This design was run with a modified .lib file in place of the original IHP SG13G2 PDK's. Gate delays, capacitances and power were changed (see the excerpt below), so these are not the results of the original IHP SG13G2. The PDK's .lef, .gds and wire RC files are unchanged.

<file path="src/rtl/alu_core.sv">
// Registered signed ALU with an iterative restoring divider.
// Latency: 1 cycle for all ops except a normal DIV, which takes WIDTH+1 cycles.
// Backpressure: in_ready is low while a divide is in flight; in_valid is ignored then.
//
// Ports:
//   clk        system clock, all state changes on the rising edge
//   rst        synchronous active-low reset
//   A, B       signed operands
//   Opcode     000 ADD, 001 SUB, 010 MUL, 011 DIV, 100 AND, 101 OR, 110 XOR, 111 reserved
//   in_valid   operation present on A/B/Opcode
//   in_ready   block is idle and can take an operation
//   Result     registered result, holds between out_valid pulses
//   Error      registered error flag paired with Result
//   out_valid  one-cycle pulse when Result/Error are updated
module alu_core #(
  parameter int WIDTH = 32
) (
  input  logic             clk,
  input  logic             rst,
  input  logic [WIDTH-1:0] A,
  input  logic [WIDTH-1:0] B,
  input  logic [2:0]       Opcode,
  input  logic             in_valid,
  output logic             in_ready,
  output logic [WIDTH-1:0] Result,
  output logic             Error,
  output logic             out_valid
);

  localparam int CW = $clog2(WIDTH + 1);

  localparam logic [1:0] S_IDLE = 2'd0;
  localparam logic [1:0] S_BUSY = 2'd1;
  localparam logic [1:0] S_DONE = 2'd2;

  localparam logic [WIDTH-1:0] MIN_NEG = {1'b1, {(WIDTH-1){1'b0}}};

  logic [1:0]       state_q, state_d;
  logic [WIDTH-1:0] result_q, result_d;
  logic             error_q, error_d;
  logic             out_valid_q, out_valid_d;
  logic [WIDTH:0]   rem_q, rem_d;    // partial remainder, one spare bit for the trial subtract
  logic [WIDTH-1:0] quo_q, quo_d;    // holds |A| initially; dividend bits shift out as quotient bits shift in
  logic [WIDTH-1:0] dvs_q, dvs_d;    // |B|
  logic             neg_q, neg_d;    // quotient sign
  logic [CW-1:0]    cnt_q, cnt_d;

  assign in_ready  = (state_q == S_IDLE);
  assign Result    = result_q;
  assign Error     = error_q;
  assign out_valid = out_valid_q;

  // Single-cycle datapath
  logic [WIDTH:0]     add_x, sub_x;
  logic [2*WIDTH-1:0] mul_x;
  logic [WIDTH-1:0]   abs_a, abs_b;
  logic               div_zero, div_ovf;
  logic [WIDTH-1:0]   alu_res;
  logic               alu_err;

  assign add_x    = {A[WIDTH-1], A} + {B[WIDTH-1], B};
  assign sub_x    = {A[WIDTH-1], A} - {B[WIDTH-1], B};
  assign mul_x    = {{WIDTH{A[WIDTH-1]}}, A} * {{WIDTH{B[WIDTH-1]}}, B};
  // -MIN_NEG wraps to MIN_NEG, which is the correct unsigned magnitude.
  assign abs_a    = A[WIDTH-1] ? -A : A;
  assign abs_b    = B[WIDTH-1] ? -B : B;
  assign div_zero = (B == '0);
  assign div_ovf  = (A == MIN_NEG) && (B == '1);

  always_comb begin
    alu_res = '0;
    alu_err = 1'b0;
    case (Opcode)
      3'b000: begin
        alu_res = add_x[WIDTH-1:0];
        alu_err = add_x[WIDTH] ^ add_x[WIDTH-1];
      end
      3'b001: begin
        alu_res = sub_x[WIDTH-1:0];
        alu_err = sub_x[WIDTH] ^ sub_x[WIDTH-1];
      end
      3'b010: begin
        alu_res = mul_x[WIDTH-1:0];
        // Fits in signed WIDTH only if the upper half is a sign extension of bit WIDTH-1.
        alu_err = (mul_x[2*WIDTH-1:WIDTH-1] != {(WIDTH+1){mul_x[WIDTH-1]}});
      end
      3'b011: begin
        // Only the special cases reach Result through this path.
        alu_res = div_ovf ? MIN_NEG : '0;
        alu_err = div_zero | div_ovf;
      end
      3'b100: alu_res = A & B;
      3'b101: alu_res = A | B;
      3'b110: alu_res = A ^ B;
      default: begin
        alu_res = '0;
        alu_err = 1'b1;
      end
    endcase
  end

  // Restoring divider step
  logic [WIDTH:0]   rem_sh, trial;
  logic [WIDTH-1:0] quo_fix;

  assign rem_sh  = {rem_q[WIDTH-1:0], quo_q[WIDTH-1]};
  assign trial   = rem_sh - {1'b0, dvs_q};
  assign quo_fix = neg_q ? -quo_q : quo_q;

  always_comb begin
    state_d     = state_q;
    result_d    = result_q;
    error_d     = error_q;
    out_valid_d = 1'b0;
    rem_d       = rem_q;
    quo_d       = quo_q;
    dvs_d       = dvs_q;
    neg_d       = neg_q;
    cnt_d       = cnt_q;
    case (state_q)
      S_IDLE: begin
        if (in_valid) begin
          if (Opcode == 3'b011 && !div_zero && !div_ovf) begin
            rem_d   = '0;
            quo_d   = abs_a;
            dvs_d   = abs_b;
            neg_d   = A[WIDTH-1] ^ B[WIDTH-1];
            cnt_d   = CW'(WIDTH);
            state_d = S_BUSY;
          end else begin
            result_d    = alu_res;
            error_d     = alu_err;
            out_valid_d = 1'b1;
          end
        end
      end
      S_BUSY: begin
        if (trial[WIDTH]) begin
          rem_d = rem_sh;
          quo_d = {quo_q[WIDTH-2:0], 1'b0};
        end else begin
          rem_d = trial;
          quo_d = {quo_q[WIDTH-2:0], 1'b1};
        end
        cnt_d = cnt_q - CW'(1);
        if (cnt_q == CW'(1)) state_d = S_DONE;
      end
      S_DONE: begin
        result_d    = quo_fix;
        error_d     = 1'b0;
        out_valid_d = 1'b1;
        state_d     = S_IDLE;
      end
      default: state_d = S_IDLE;
    endcase
  end

  always_ff @(posedge clk) begin
    if (!rst) begin
      state_q     <= S_IDLE;
      result_q    <= '0;
      error_q     <= 1'b0;
      out_valid_q <= 1'b0;
      rem_q       <= '0;
      quo_q       <= '0;
      dvs_q       <= '0;
      neg_q       <= 1'b0;
      cnt_q       <= '0;
    end else begin
      state_q     <= state_d;
      result_q    <= result_d;
      error_q     <= error_d;
      out_valid_q <= out_valid_d;
      rem_q       <= rem_d;
      quo_q       <= quo_d;
      dvs_q       <= dvs_d;
      neg_q       <= neg_d;
      cnt_q       <= cnt_d;
    end
  end

endmodule

</file>
<file path="config.mk">
export PLATFORM = ihp-sg13g2
export DESIGN_NAME = alu_core
export DESIGN_NICKNAME = d
export VERILOG_FILES = /design/src/rtl/alu_core.sv
export SDC_FILE = /design/constraint.sdc
export NUM_CORES = 2
export LEC_CHECK = 0
export BUFFER_PORTS_ARGS = -buffer_cell sg13g2_buf_2
export CAP_MARGIN = 20
export CELL_PAD_IN_SITES_DETAIL_PLACEMENT = 1
export CELL_PAD_IN_SITES_GLOBAL_PLACEMENT = 1
export CORE_ASPECT_RATIO = 1.2
export CORE_MARGIN = 20
export CORE_UTILIZATION = 45
export DETAILED_ROUTE_END_ITERATION = 10
export LIB_FILES = /design/modified/sg13g2_stdcell_typ_1p20V_25C.lib
export MAX_ROUTING_LAYER = Metal4
export PLACE_DENSITY_LB_ADDON = 0.1
export RECOVER_POWER = 25
export SLEW_MARGIN = 20
export SYNTH_ARGS = -nofsm -noshare
export SYNTH_HDL_FRONTEND = slang
export SYNTH_SLANG_ARGS = --single-unit
</file>
<file path="constraint.sdc">
create_clock -name clk -period 5.8 [get_ports clk]
set_input_delay 0.87 -clock clk [delete_from_list [all_inputs] [get_ports clk]]
set_output_delay 0.87 -clock clk [all_outputs]
set_load 0.03 [all_outputs]
</file>
<file path="ihp-sg13g2_excerpts/config.mk">
# Excerpt of ihp-sg13g2/config.mk
# A value set with ?= is a default, which the design's own settings replace.
export DONT_USE_CELLS += \
sg13g2_lgcp_1 \
sg13g2_sighold \
sg13g2_slgcp_1 \
sg13g2_dfrbp_2
export CORE_MARGIN ?= 17.5
export PLACE_DENSITY ?= 0.65
export MIN_ROUTING_LAYER    ?= Metal2
export MAX_ROUTING_LAYER    ?= Metal5
</file>
<file path="ihp-sg13g2_excerpts/tech.lef">
# Excerpt of ihp-sg13g2/lef/sg13g2_tech.lef
LAYER Metal2
  TYPE ROUTING ;
  DIRECTION VERTICAL ;
  PITCH 0.48 ;
  WIDTH 0.20 ;
END Metal2
LAYER Metal3
  TYPE ROUTING ;
  DIRECTION HORIZONTAL ;
  PITCH 0.42 ;
  WIDTH 0.20 ;
END Metal3
LAYER Metal4
  TYPE ROUTING ;
  DIRECTION VERTICAL ;
  PITCH 0.48 ;
  WIDTH 0.20 ;
END Metal4
LAYER Metal5
  TYPE ROUTING ;
  DIRECTION HORIZONTAL ;
  PITCH 0.42 ;
  WIDTH 0.20 ;
END Metal5
# Excerpt of ihp-sg13g2/lef/sg13g2_stdcell.lef
SITE CoreSite
  CLASS CORE ;
  SIZE 0.48 BY 3.78 ;
END CoreSite
</file>
<file path="ihp-sg13g2_excerpts/setRC.tcl">
# Excerpt of ihp-sg13g2/setRC.tcl
# Resistance in kohm and capacitance in pF, per um of wire. Final timing uses extracted values instead.
set_layer_rc -layer Metal2 -resistance 2.53519E-03 -capacitance 1.69121E-04
set_layer_rc -layer Metal3 -resistance 1.54329E-03 -capacitance 1.82832E-04
set_layer_rc -layer Metal4 -resistance 6.31424E-04 -capacitance 1.66454E-04
set_layer_rc -layer Metal5 -resistance 6.84051E-04 -capacitance 8.57431E-05
set_wire_rc -signal -resistance 2.07259E-03 -capacitance 1.73072E-04
set_wire_rc -clock -resistance 2.48603E-03 -capacitance 1.44812E-04
</file>
<file path="ihp-sg13g2_excerpts/modified/cells.lib">
/* Modified .lib (not the original IHP SG13G2 values) */
/* An excerpt, not the whole library; the values are the modified ones that the flow read. It holds,
   for a selection of cell families, the type with the most instances after synthesis. It also
   covers part of the worst setup path after layout. Some of that path's arcs have their delay
   table, with only the index points near the path's slews and loads. Where several tables fit an
   arc's edges, the slowest sets its delay; tables that set no delay on this path are left out. The
   other tables are samples, cut to their first index points. Other cells, attributes and tables are
   omitted. */
/* /design/modified/sg13g2_stdcell_typ_1p20V_25C.lib (modified) */
library (sg13g2_stdcell_typ_1p20V_25C) {
  delay_model : table_lookup;
  capacitive_load_unit (1,pf);
  leakage_power_unit : "1pW";
  time_unit : "1ns";
  voltage_unit : "1V";
  nom_voltage : 1.2;
  power_lut_template (POWER_7x7ds1) {
    variable_1 : input_transition_time;
    variable_2 : total_output_net_capacitance;
  }
  lu_table_template (TIMING_DELAY_7x7ds1) {
    variable_1 : input_net_transition;
    variable_2 : total_output_net_capacitance;
  }
  cell (sg13g2_a21oi_1) {
    area : 9.072;
    cell_leakage_power : 157.978;
    pin (Y) {
      direction : "output";
      function : "!((A1*A2)+B1)";
      max_capacitance : 0.3;
    }
    pin (A1) {
      direction : "input";
      capacitance : 0.00253169;
    }
    pin (A2) {
      direction : "input";
      capacitance : 0.00256157;
    }
    pin (B1) {
      direction : "input";
      capacitance : 0.00241776;
    }
  }
  cell (sg13g2_a21oi_2) {
    area : 14.5152;
    pin (Y) {
      direction : "output";
      function : "!((A1*A2)+B1)";
      max_capacitance : 0.6;
      timing () {
        related_pin : "A2";
        timing_sense : negative_unate;
        timing_type : combinational;
        cell_fall (TIMING_DELAY_7x7ds1) {
          index_1 ("0.0966, 0.174, 0.3294");
          index_2 ("0.001, 0.0468, 0.078");
          values ( \
            "0.0714485, 0.182324, 0.249559", \
            "0.0901021, 0.215883, 0.2859", \
            "0.115742, 0.271305, 0.349444" \
          );
        }
      }
    }
    pin (A1) {
      direction : "input";
      capacitance : 0.00488295;
    }
    pin (A2) {
      direction : "input";
      capacitance : 0.00510744;
    }
    pin (B1) {
      direction : "input";
      capacitance : 0.00473769;
    }
  }
  cell (sg13g2_a221oi_1) {
    area : 14.5152;
    pin (Y) {
      direction : "output";
      function : "!((A1*A2)+(B1*B2)+C1)";
      max_capacitance : 0.3;
      timing () {
        related_pin : "B1";
        timing_sense : negative_unate;
        timing_type : combinational;
        when : "(A1 * !A2 * B2 * !C1)";
        cell_rise (TIMING_DELAY_7x7ds1) {
          index_1 ("0.0186, 0.0966");
          index_2 ("0.001, 0.0234");
          values ( \
            "0.099253, 0.308081", \
            "0.126989, 0.338988" \
          );
        }
      }
    }
    pin (A1) {
      direction : "input";
      capacitance : 0.0024919;
    }
    pin (A2) {
      direction : "input";
      capacitance : 0.00252207;
    }
    pin (B1) {
      direction : "input";
      capacitance : 0.00245661;
    }
    pin (B2) {
      direction : "input";
      capacitance : 0.0025373;
    }
    pin (C1) {
      direction : "input";
      capacitance : 0.00239896;
    }
  }
  cell (sg13g2_and2_1) {
    area : 9.072;
    cell_leakage_power : 192.654;
    pin (X) {
      direction : "output";
      function : "(A*B)";
      max_capacitance : 0.3;
      timing () {
        related_pin : "A";
        timing_sense : positive_unate;
        timing_type : combinational;
        cell_rise (TIMING_DELAY_7x7ds1) {
          index_1 ("0.0186, 0.0966, 0.174");
          index_2 ("0.001, 0.0234");
          values ( \
            "0.0444193, 0.0905049", \
            "0.0659864, 0.112724", \
            "0.0801394, 0.127431" \
          );
        }
      }
    }
    pin (A) {
      direction : "input";
      capacitance : 0.00216118;
    }
    pin (B) {
      direction : "input";
      capacitance : 0.0021557;
    }
  }
  cell (sg13g2_buf_1) {
    area : 7.2576;
    cell_leakage_power : 187.539;
    pin (X) {
      direction : "output";
      function : "A";
      max_capacitance : 0.3;
      timing () {
        related_pin : "A";
        timing_sense : positive_unate;
        timing_type : combinational;
        cell_fall (TIMING_DELAY_7x7ds1) {
          index_1 ("0.0186, 0.0966");
          index_2 ("0.001, 0.0234");
          values ( \
            "0.0521713, 0.106812", \
            "0.0846265, 0.140715" \
          );
        }
      }
    }
    pin (A) {
      direction : "input";
      capacitance : 0.00178808;
    }
  }
  cell (sg13g2_dfrbpq_1) {
    area : 48.9888;
    cell_leakage_power : 699.407;
    pin (Q) {
      direction : "output";
      function : "IQ";
      max_capacitance : 0.3;
      timing () {
        related_pin : "CLK";
        timing_sense : non_unate;
        timing_type : rising_edge;
        cell_rise (TIMING_DELAY_7x7ds1) {
          index_1 ("0.0186, 0.0966, 0.174");
          index_2 ("0.001, 0.0234, 0.039");
          values ( \
            "0.135991, 0.192754, 0.230439", \
            "0.168678, 0.225941, 0.263727", \
            "0.19101, 0.248168, 0.285944" \
          );
        }
      }
    }
    pin (CLK) {
      direction : "input";
      capacitance : 0.00188338;
    }
    pin (D) {
      direction : "input";
      capacitance : 0.000965342;
    }
    pin (RESET_B) {
      direction : "input";
      capacitance : 0.00345893;
    }
    ff (IQ,IQN) {
      clear : "RESET_B'";
      clocked_on : "CLK";
      next_state : "D";
    }
  }
  cell (sg13g2_inv_1) {
    area : 5.4432;
    cell_leakage_power : 59.223;
    pin (Y) {
      direction : "output";
      function : "!(A)";
      max_capacitance : 0.3;
      timing () {
        related_pin : "A";
        timing_sense : negative_unate;
        timing_type : combinational;
        cell_rise (TIMING_DELAY_7x7ds1) {
          index_1 ("0.0186, 0.0966, 0.174");
          index_2 ("0.001, 0.0234, 0.039");
          values ( \
            "0.0152179, 0.0628237, 0.0948214", \
            "0.0294767, 0.0942605, 0.127533", \
            "0.0365999, 0.119162, 0.156315" \
          );
        }
      }
    }
    pin (A) {
      direction : "input";
      capacitance : 0.0029248;
    }
  }
  cell (sg13g2_mux2_1) {
    area : 18.144;
    cell_leakage_power : 354.728;
    pin (X) {
      direction : "output";
      function : "(!S*A0)+(S*A1)";
      max_capacitance : 0.3;
      timing () {
        related_pin : "A0";
        timing_sense : positive_unate;
        timing_type : combinational;
        cell_rise (TIMING_DELAY_7x7ds1) {
          index_1 ("0.0186, 0.0966, 0.174");
          index_2 ("0.001, 0.0234, 0.039");
          values ( \
            "0.0489904, 0.092782, 0.120308", \
            "0.0710123, 0.11501, 0.142596", \
            "0.0859981, 0.13055, 0.158224" \
          );
        }
      }
    }
    pin (A0) {
      direction : "input";
      capacitance : 0.00219663;
    }
    pin (A1) {
      direction : "input";
      capacitance : 0.00227884;
    }
    pin (S) {
      direction : "input";
      capacitance : 0.00398974;
    }
  }
  cell (sg13g2_nand2_1) {
    area : 7.2576;
    cell_leakage_power : 98.3072;
    pin (Y) {
      direction : "output";
      function : "!(A*B)";
      max_capacitance : 0.3;
      internal_power () {
        related_pin : "B";
        rise_power (POWER_7x7ds1) {
          index_1 ("0.0186, 0.0966");
          index_2 ("0.001, 0.0234, 0.039");
          values ( \
            "0.00147698, 0.00158869, 0.00157", \
            "0.00136147, 0.00148561, 0.00148955" \
          );
        }
      }
    }
    pin (A) {
      direction : "input";
      capacitance : 0.00288593;
    }
    pin (B) {
      direction : "input";
      capacitance : 0.00297812;
    }
  }
  cell (sg13g2_nand4_1) {
    area : 10.8864;
    pin (Y) {
      direction : "output";
      function : "!(A*B*C*D)";
      max_capacitance : 0.3;
      timing () {
        related_pin : "A";
        timing_sense : negative_unate;
        timing_type : combinational;
        cell_fall (TIMING_DELAY_7x7ds1) {
          index_1 ("0.0966, 0.174");
          index_2 ("0.001, 0.0234");
          values ( \
            "0.0574658, 0.185956", \
            "0.0701751, 0.208894" \
          );
        }
      }
    }
    pin (A) {
      direction : "input";
      capacitance : 0.00287103;
    }
    pin (B) {
      direction : "input";
      capacitance : 0.00301034;
    }
    pin (C) {
      direction : "input";
      capacitance : 0.00302907;
    }
    pin (D) {
      direction : "input";
      capacitance : 0.00299934;
    }
  }
  cell (sg13g2_nor2_1) {
    area : 7.2576;
    cell_leakage_power : 67.9973;
    pin (Y) {
      direction : "output";
      function : "!(A+B)";
      max_capacitance : 0.3;
    }
    pin (A) {
      direction : "input";
      capacitance : 0.00276702;
    }
    pin (B) {
      direction : "input";
      capacitance : 0.00265634;
    }
  }
  cell (sg13g2_nor4_2) {
    area : 21.7728;
    pin (Y) {
      direction : "output";
      function : "!(A+B+C+D)";
      max_capacitance : 0.6;
      timing () {
        related_pin : "B";
        timing_sense : negative_unate;
        timing_type : combinational;
        cell_rise (TIMING_DELAY_7x7ds1) {
          index_1 ("0.0186, 0.0966");
          index_2 ("0.001, 0.0468");
          values ( \
            "0.0957618, 0.343088", \
            "0.118595, 0.367117" \
          );
        }
      }
    }
    pin (A) {
      direction : "input";
      capacitance : 0.00524058;
    }
    pin (B) {
      direction : "input";
      capacitance : 0.00520262;
    }
    pin (C) {
      direction : "input";
      capacitance : 0.00516157;
    }
    pin (D) {
      direction : "input";
      capacitance : 0.00503591;
    }
  }
  cell (sg13g2_o21ai_1) {
    area : 9.072;
    cell_leakage_power : 168.431;
    pin (Y) {
      direction : "output";
      function : "!((A1+A2)*B1)";
      max_capacitance : 0.3;
      timing () {
        related_pin : "B1";
        timing_sense : negative_unate;
        timing_type : combinational;
        when : "(!A1 * A2)";
        cell_rise (TIMING_DELAY_7x7ds1) {
          index_1 ("0.0186, 0.0966, 0.174");
          index_2 ("0.001, 0.0234, 0.039");
          values ( \
            "0.0262113, 0.103863, 0.156151", \
            "0.049992, 0.147256, 0.200681", \
            "0.0625123, 0.18345, 0.241251" \
          );
        }
      }
      internal_power () {
        related_pin : "B1";
        rise_power (POWER_7x7ds1) {
          index_1 ("0.0186, 0.0966");
          index_2 ("0.001, 0.0234, 0.039");
          values ( \
            "0.00115651, 0.00150723, 0.00150202", \
            "0.00105178, 0.00134604, 0.00137266" \
          );
        }
      }
    }
    pin (A1) {
      direction : "input";
      capacitance : 0.00340527;
    }
    pin (A2) {
      direction : "input";
      capacitance : 0.00337401;
    }
    pin (B1) {
      direction : "input";
      capacitance : 0.00324173;
    }
  }
  cell (sg13g2_or2_1) {
    area : 9.072;
    cell_leakage_power : 111.448;
    pin (X) {
      direction : "output";
      function : "(A+B)";
      max_capacitance : 0.3;
      timing () {
        related_pin : "A";
        timing_sense : positive_unate;
        timing_type : combinational;
        cell_rise (TIMING_DELAY_7x7ds1) {
          index_1 ("0.0186, 0.0966");
          index_2 ("0.001, 0.0234, 0.039");
          values ( \
            "0.0445297, 0.0966494, 0.130961", \
            "0.073889, 0.126422, 0.160776" \
          );
        }
      }
    }
    pin (A) {
      direction : "input";
      capacitance : 0.00227125;
    }
    pin (B) {
      direction : "input";
      capacitance : 0.00211335;
    }
  }
  cell (sg13g2_tiehi) {
    area : 7.2576;
    cell_leakage_power : 51.0982;
    pin (L_HI) {
      direction : "output";
      function : "1";
    }
  }
  cell (sg13g2_xnor2_1) {
    area : 14.5152;
    cell_leakage_power : 218.139;
    pin (Y) {
      direction : "output";
      function : "!(A^B)";
      max_capacitance : 0.3;
      internal_power () {
        related_pin : "B";
        rise_power (POWER_7x7ds1) {
          index_1 ("0.0186, 0.0966, 0.174");
          index_2 ("0.001, 0.0234, 0.039");
          values ( \
            "0.00588645, 0.00586198, 0.00572844", \
            "0.00563693, 0.00575359, 0.00572524", \
            "0.00564106, 0.0057639, 0.00572321" \
          );
        }
      }
    }
    pin (A) {
      direction : "input";
      capacitance : 0.00556557;
    }
    pin (B) {
      direction : "input";
      capacitance : 0.00503743;
    }
  }
  cell (sg13g2_xor2_1) {
    area : 14.5152;
    pin (X) {
      direction : "output";
      function : "(A^B)";
      max_capacitance : 0.3;
      timing () {
        related_pin : "B";
        timing_sense : positive_unate;
        timing_type : combinational;
        when : "!A";
        cell_fall (TIMING_DELAY_7x7ds1) {
          index_1 ("0.0186, 0.0966");
          index_2 ("0.001, 0.0234");
          values ( \
            "0.0591041, 0.103569", \
            "0.0818899, 0.12741" \
          );
        }
      }
    }
    pin (A) {
      direction : "input";
      capacitance : 0.00568782;
    }
    pin (B) {
      direction : "input";
      capacitance : 0.00508425;
    }
  }
}
</file>
Results with the modified .lib:
* Word level (Yosys, flattened, before mapping) *
Cells that the tools add are included.

word-level totals
  bits in registers = 139
  logic and storage cells = 85

cells by class
  equal/unequal tests = 16
  $add $sub $neg = 7
  reductions and logical operators = 15
  muxes and demuxes = 30
  bitwise gates (word level) = 7
  multipliers = 1

operators by type and width
  operator                                              number
  two-way mux 32 bit                                    11
  case mux 32 bit (7 select lines)                      1
  case mux 32 bit (2 select lines)                      3
  negation 32 bit                                       3
  equality test 32 bit (second input constant)          2
  multiplier 32 x 32 -> 64 bit                          1
  adder 32 x 32 -> 33 bit                               1
  subtractor 32 x 32 -> 33 bit                          1
  subtractor 33 x 32 -> 33 bit                          1
  AND 32 bit                                            1
  logical NOT 32 bit                                    1
  != test 32 bit                                        1
  OR 32 bit                                             1
  bitwise XOR 32 bit                                    1
  two-way mux 6 bit                                     2
  case mux 6 bit (2 select lines)                       1
  AND reduction 3 bit                                   4
  equality test 3 bit (second input constant)           3
  equality test 3 x 2 -> 1 bit (second input constant)  2
  equality test 6 x 1 -> 1 bit (second input constant)  1
  two-way mux 2 bit                                     3
  != test 2 bit (second input constant)                 3
  subtractor 6 x 1 -> 6 bit (second input constant)     1
  two-way mux 1 bit                                     5
  15 further kinds                                      22

* Depth between registers and ports, before layout *
  depth after elaboration = 7
  gate-level depth with buffers = 49
  gate-level depth less buffers = 35

* Worst setup path before layout *
No wires, ideal clock.

  path kind = input to register
  from = input port B[27]
  to = register error_q, in the netlist Error
  slack = 0.681 ns
  stages = 48
  required time = 5.694 ns
  arrival time = 5.014 ns
  path buffers = 13
  library setup time = 0.106 ns
  cells stage by stage = buf_4 buf_8 nand4_1 o21ai_1 buf_2 xnor2_1 xnor2_1 buf_2 and3_1 or3_1 buf_1 a22oi_1 buf_2 o21ai_1 buf_4 a21o_1 a21o_1 buf_4 [12 not listed] o21ai_1 a21oi_2 o21ai_1 a21oi_2 o21ai_1 a21o_1 buf_8 a221oi_1 nor4_2 buf_8 o21ai_1 and2_1 o21ai_1 xnor2_1 nor4_2 nand4_1 a221oi_1 o21ai_1

between the ends
  cells in the longest elaborated chain, start to end = 7
  elaborated cells on any way between the ends = 20
  classes of those cells = 2 x add/sub; 1 x mul; 3 x eq/ne; 4 x mux; 3 x bitwise; 7 x reduce/logical

RTL lines
  item                                                                                  line  text
  start, declared                                                                       21    input logic [WIDTH-1:0] B,
  parallel branches: the longest is 7 deep, another holds multiplier 32 x 32 -> 64 bit  -
  end signal, assigned                                                                  172   error_q <= error_d;
  end, declared                                                                         40    logic error_q, error_d;

Several ways; the timed one is not identified. The select of a mux whose other input is x is not followed.
A chain may end at the register's enable or synchronous reset.

* Final worst setup path *
  from = input port B[3]
  to = register error_q, in the netlist Error

The elaborated chain is that of the path after synthesis.

* Cells and area after synthesis, for the excerpt's cell types *
cells by type
  cell type         number  area of all instances (um^2)
  nand2_1           1,882   13,658.8
  xnor2_1           1,703   24,719.4
  o21ai_1           1,182   10,723.1
  nor2_1            902     6,546.4
  a21oi_1           729     6,613.5
  buf_1             721     5,232.7
  xor2_1            623     9,043.0
  inv_1             293     1,594.9
  nand4_1           277     3,015.5
  and2_1            264     2,395.0
  or2_1             228     2,068.4
  a221oi_1          159     2,307.9
  dfrbpq_1          139     6,809.4
  mux2_1            60      1,088.6
  a21oi_2           33      479.0
  nor4_2            9       196.0
  tiehi             1       7.3
  other types (23)  2,547   31,025.5
  total             11,752  127,524.3

* Cell delays on the worst setup path of the routed design *
With extracted wires. A load is pins plus wire; the timer also models wire resistance, so a delay can differ from the table's value at that load.

launch
  path kind = input to register
  arrival at the input port = 0.8700 ns

arc by arc
  cell type        timing arc  edge in and out  input wire delay (ns)  input transition (ns)  fanout  output load (pF)  arc delay (ns)  output arrival (ns)
  buf_16           A->X        rise->rise       0.0002                 0.0005                 5       0.0586            0.0569          0.9272
  buf_16           A->X        rise->rise       0.0031                 0.0268                 3       0.0438            0.0675          0.9978
  buf_1            A->X        rise->rise       0.0013                 0.0245                 2       0.0113            0.0815          1.0806
  buf_1            A->X        rise->rise       0.0002                 0.0538                 2       0.0090            0.0873          1.1681
  buf_1            A->X        rise->rise       0.0001                 0.0455                 2       0.0082            0.0816          1.2498
  nand4_1          D->Y        rise->fall       0.0001                 0.0425                 1       0.0042            0.0806          1.3305
  o21ai_1          B1->Y       fall->rise       0.0000                 0.0644                 1       0.0042            0.0527          1.3833
  buf_2            A->X        rise->rise       0.0000                 0.1016                 4       0.0195            0.1224          1.5057
  a221oi_1         B1->Y       rise->fall       0.0004                 0.0513                 1       0.0043            0.0766          1.5827
  a221oi_1         C1->Y       fall->rise       0.0001                 0.0842                 1       0.0031            0.1050          1.6877
  buf_2            A->X        rise->rise       0.0000                 0.1122                 2       0.0155            0.1197          1.8075
  xnor2_1          A->Y        rise->rise       0.0004                 0.0444                 2       0.0165            0.1138          1.9216
  [23 not listed]  -           -                -                      -                      -       -                 -               -
  o21ai_1          A1->Y       fall->rise       0.0004                 0.0379                 2       0.0191            0.2012          5.1952
  a21oi_2          A2->Y       rise->fall       0.0003                 0.2156                 2       0.0086            0.1191          5.3146
  o21ai_1          A1->Y       fall->rise       0.0001                 0.0685                 4       0.0170            0.1984          5.5132
  nand2b_1         B->Y        rise->fall       0.0002                 0.1960                 1       0.0053            0.0707          5.5840
  a21oi_1          A2->Y       fall->rise       0.0001                 0.0430                 1       0.0067            0.1014          5.6855
  o21ai_1          A2->Y       rise->fall       0.0001                 0.0856                 1       0.0086            0.0945          5.7801
  xor2_1           B->X        fall->fall       0.0001                 0.0710                 2       0.0075            0.0875          5.8677
  buf_1            A->X        fall->fall       0.0000                 0.0562                 1       0.0090            0.0874          5.9552
  nor4_2           B->Y        fall->rise       0.0001                 0.0370                 1       0.0078            0.1381          6.0934
  nand4_1          A->Y        rise->fall       0.0001                 0.1181                 1       0.0037            0.0769          6.1704
  a221oi_1         B1->Y       fall->rise       0.0000                 0.0630                 1       0.0065            0.1670          6.3374
  o21ai_1          A2->Y       rise->fall       0.0001                 0.1529                 1       0.0016            0.0751          6.4126

at the end point
  arrival time = 6.4126 ns
  required time = 5.9722 ns
  slack = -0.4404 ns

Results with the modified .lib:
==> results.toml <==
[die]
rows = 153
n_tap_cell = 0
start_util = 0.454
die_y_um = 623
core_area_um2 = 281000
die_area_um2 = 328000
ioPinCount = 105
die_w_um = 526

[critical_path]
r2r_start = "quo_q[31]"
endpoint_kind = "register"
r2r_slack_ns = 0.56
critical-path-slowest-cell = "a221oi_1"
worstPathRequired_ns = 5.97
worstReg2RegEnd = "rem_q[23]"
critPathMaxStageDelay_ns = 0.21
arrival_ns = 6.41
critPathLaunchType = "input port"
worstPathMaxFanout = 5
critical_path_class = "input port to register"
reg2reg_depth = 35

[timing]
fmax_mhz = 160
drv_slew = 0
skew_ns = 0.0200
timing.final.crit_share = 1.08
drv_fanout = 1
layout_setup_ws_ns = -0.440
period_needed_ns = 6.24
finalHoldViolations = 0
maxSlewHeadroom = 0.781
finalSetupViolCount = 1
rsz0062_at_grt = "yes"
worst_pin_slew_ns = 0.549

[flow_run]
drv_cap = 0

[routing]
routedWlPerCell_um = 28.3
vias = 88500
drc_errors = 0
drt_pre_antenna_iters = 5
routed_wirelength_mm = 407
ant_nets = 0
drt_iter0_drc = 6296
via_per_inst = 6.15

[layout]
fin_util = 0.512
multi_input_area_um2 = 102000
diodes = 0
syn2layout_area_growth_pct = 12.7
final_nets = 14500
drive_above_1_share = 0.0553
fill_cells = 23500
seq_area_um2 = 6810

[grt]
grt_pass1_wl_mm = 610
grt_start_max_net_pins = 17
grt_pass1_vias = 84900
grt_use_total = 0.212
antenna_found_initial = 5
grt_overflow = 0

[outcome]
status = "finished, violations left"
violations = "max-fanout violations, negative setup slack"

[cts]
cts_hold_buf = 0
cts_tree = "done"
cts_max_path_buffers = 3
path_clk_slew_ns = 0.03
numCtsBuffers = 49
clock_latency_ns = 0.28
clock-root-buffer = "buf_16"
htree_levels = 5
clock_sinks = 139

[synth]
ys_types = 40
ys_warn_count = 1
synth_cells = 11800
synth-seq-cells = 139
seq_area_frac_synth = 0.0534
synth_area_um2 = 128000
ys.flop_type = "dfrbpq_1"
avgSynthCellArea_um2 = 10.9

[worst_hold_path]
hold_path_class = "register to register"
holdPathStages = 2
worstHoldStart = "rem_q[7]"
holdPathEnd = "rem_q[7]"

[placed_design]
dp_hpwl_mm = 357
gp_routability_congestion = 0.705
port_buffers = 104
flip-flops by register name, indices dropped and copies added (netlist names):
name / count
Result: 32
dvs_q: 32
quo_q: 32
rem_q: 32
cnt_q: 6
state_q: 2
Error: 1
neg_q: 1
out_valid: 1
worst max-delay path, delay by kind of cell:
kind	cells	cell delay, ns
XOR/XNOR	4	0.49
AND/OR/NAND/NOR	11	1.07
AO/OA/AOI/OAI	19	2.61
buffers and inverters	13	1.36
worst max path at each step:
stage,start,end,slack [ns],cells past startpoint
after floorplan,B[27],Error,0.68,48
after global placement,B[3],Error,-0.90,43
after detailed placement,B[2],Error,-1.18,47
after CTS,B[3],Error,-0.60,45
after global routing,B[3],Error,-0.91,45
final,B[3],Error,-0.44,47
Yosys cell counts, drive strengths merged (166+ instances only):
master	number	area (um^2)
a21o	298	3790
xnor2	1703	24700
a21oi	762	7090
nand2	1893	13800
nand2b	247	2240
buf	1501	17400
nor2	909	6620
xor2	623	9040
a22oi	308	3340
and2	264	2400
o21ai	1182	10700
nor2b	166	1510
nor3	192	1850
nand3	248	2250
inv	298	1630
or2	228	2070
nand4	277	3020
cell usage in the layout, fill, tap and decap left out, types with 4 or more instances in the layout:
master    count
nor3_2       20
nand4_1     277
a221oi_1    159
inv_1       293
nor4_2       16
a21o_2        4
nand2_1    1882
nor3_1      172
a21oi_1     715
buf_4        24
tiehi       139
nand3b_1     44
nor2_1      898
and2_1      263
inv_2         5
mux2_1       60
and3_1       63
nor2_2       11
buf_2       597
nor4_1       45
nand2_2      11
or4_1        15
nor2b_1     164
nand3_1     248
dfrbpq_1    139
a22oi_1     308
xnor2_1    1703
nand2b_1    247
buf_1      3326
xor2_1      623
buf_8         7
buf_16       51
or3_1        81
a21o_1      294
a21oi_2      47
or2_1       228
o21ai_1    1182
and4_1       28
area by class of cell:
| cell class | count | share of cell area |
|---|---|---|
| sequential | 139 | 0.0474 |
| inverter | 298 | 0.0113 |
| clock buffer | 60 | 0.0162 |
| tie | 139 | 0.00702 |
| timing repair buffer | 3945 | 0.209 |
| multi-input combinational | 9813 | 0.709 |
stage by stage:
step / hold WS (ns) / instance area (um^2) / TNS (ns) / setup slack (ns) / cells
2_1_floorplan: 0.221 / 129000 / 0 / 0.681 / 11900
3_3_place_gp: 0.233 / 140000 / -1.55 / -0.904 / 14300
3_5_place_dp: 0.238 / 140000 / -2.29 / -1.18 / 14300
4_1_cts: 0.243 / 143000 / -0.604 / -0.604 / 14300
5_1_grt: 0.263 / 144000 / -0.924 / -0.908 / 14400
6_report: 0.246 / 144000 / -0.440 / -0.440 / 14400
timing repair:
item | CTS | global route
resized for setup | 12 | 87
setup buffers | 18 | 59
setup endpoints to repair | 3 | 9
pin swaps | 25 | 93
logic make-up after synthesis:
logic type	count (synthesis)	share of synthesized area
simple gates	4716	0.310
compound gates	2709	0.214
xor+xnor	2326	0.265
buf+inv	1799	0.149
flops	139	0.0534
mux	62	0.00913
other cells	1	0.0000569
per-layer routing:
| metal | GRT usage | share of wire | wire length [um] | up-vias |
|---|---|---|---|---|
| Metal4 | 0.0164 | 0.084 | 34300 | 0 |
| Metal5 | - | 0 | 0 | - |
| Metal1 | - | - | - | 43800 |
| Metal3 | 0.208 | 0.38 | 154000 | 3672 |
| Metal2 | 0.413 | 0.54 | 219000 | 41000 |
Power is not shown: default switching activity piles up to over one toggle a cycle in this logic, so the estimate is an artifact.
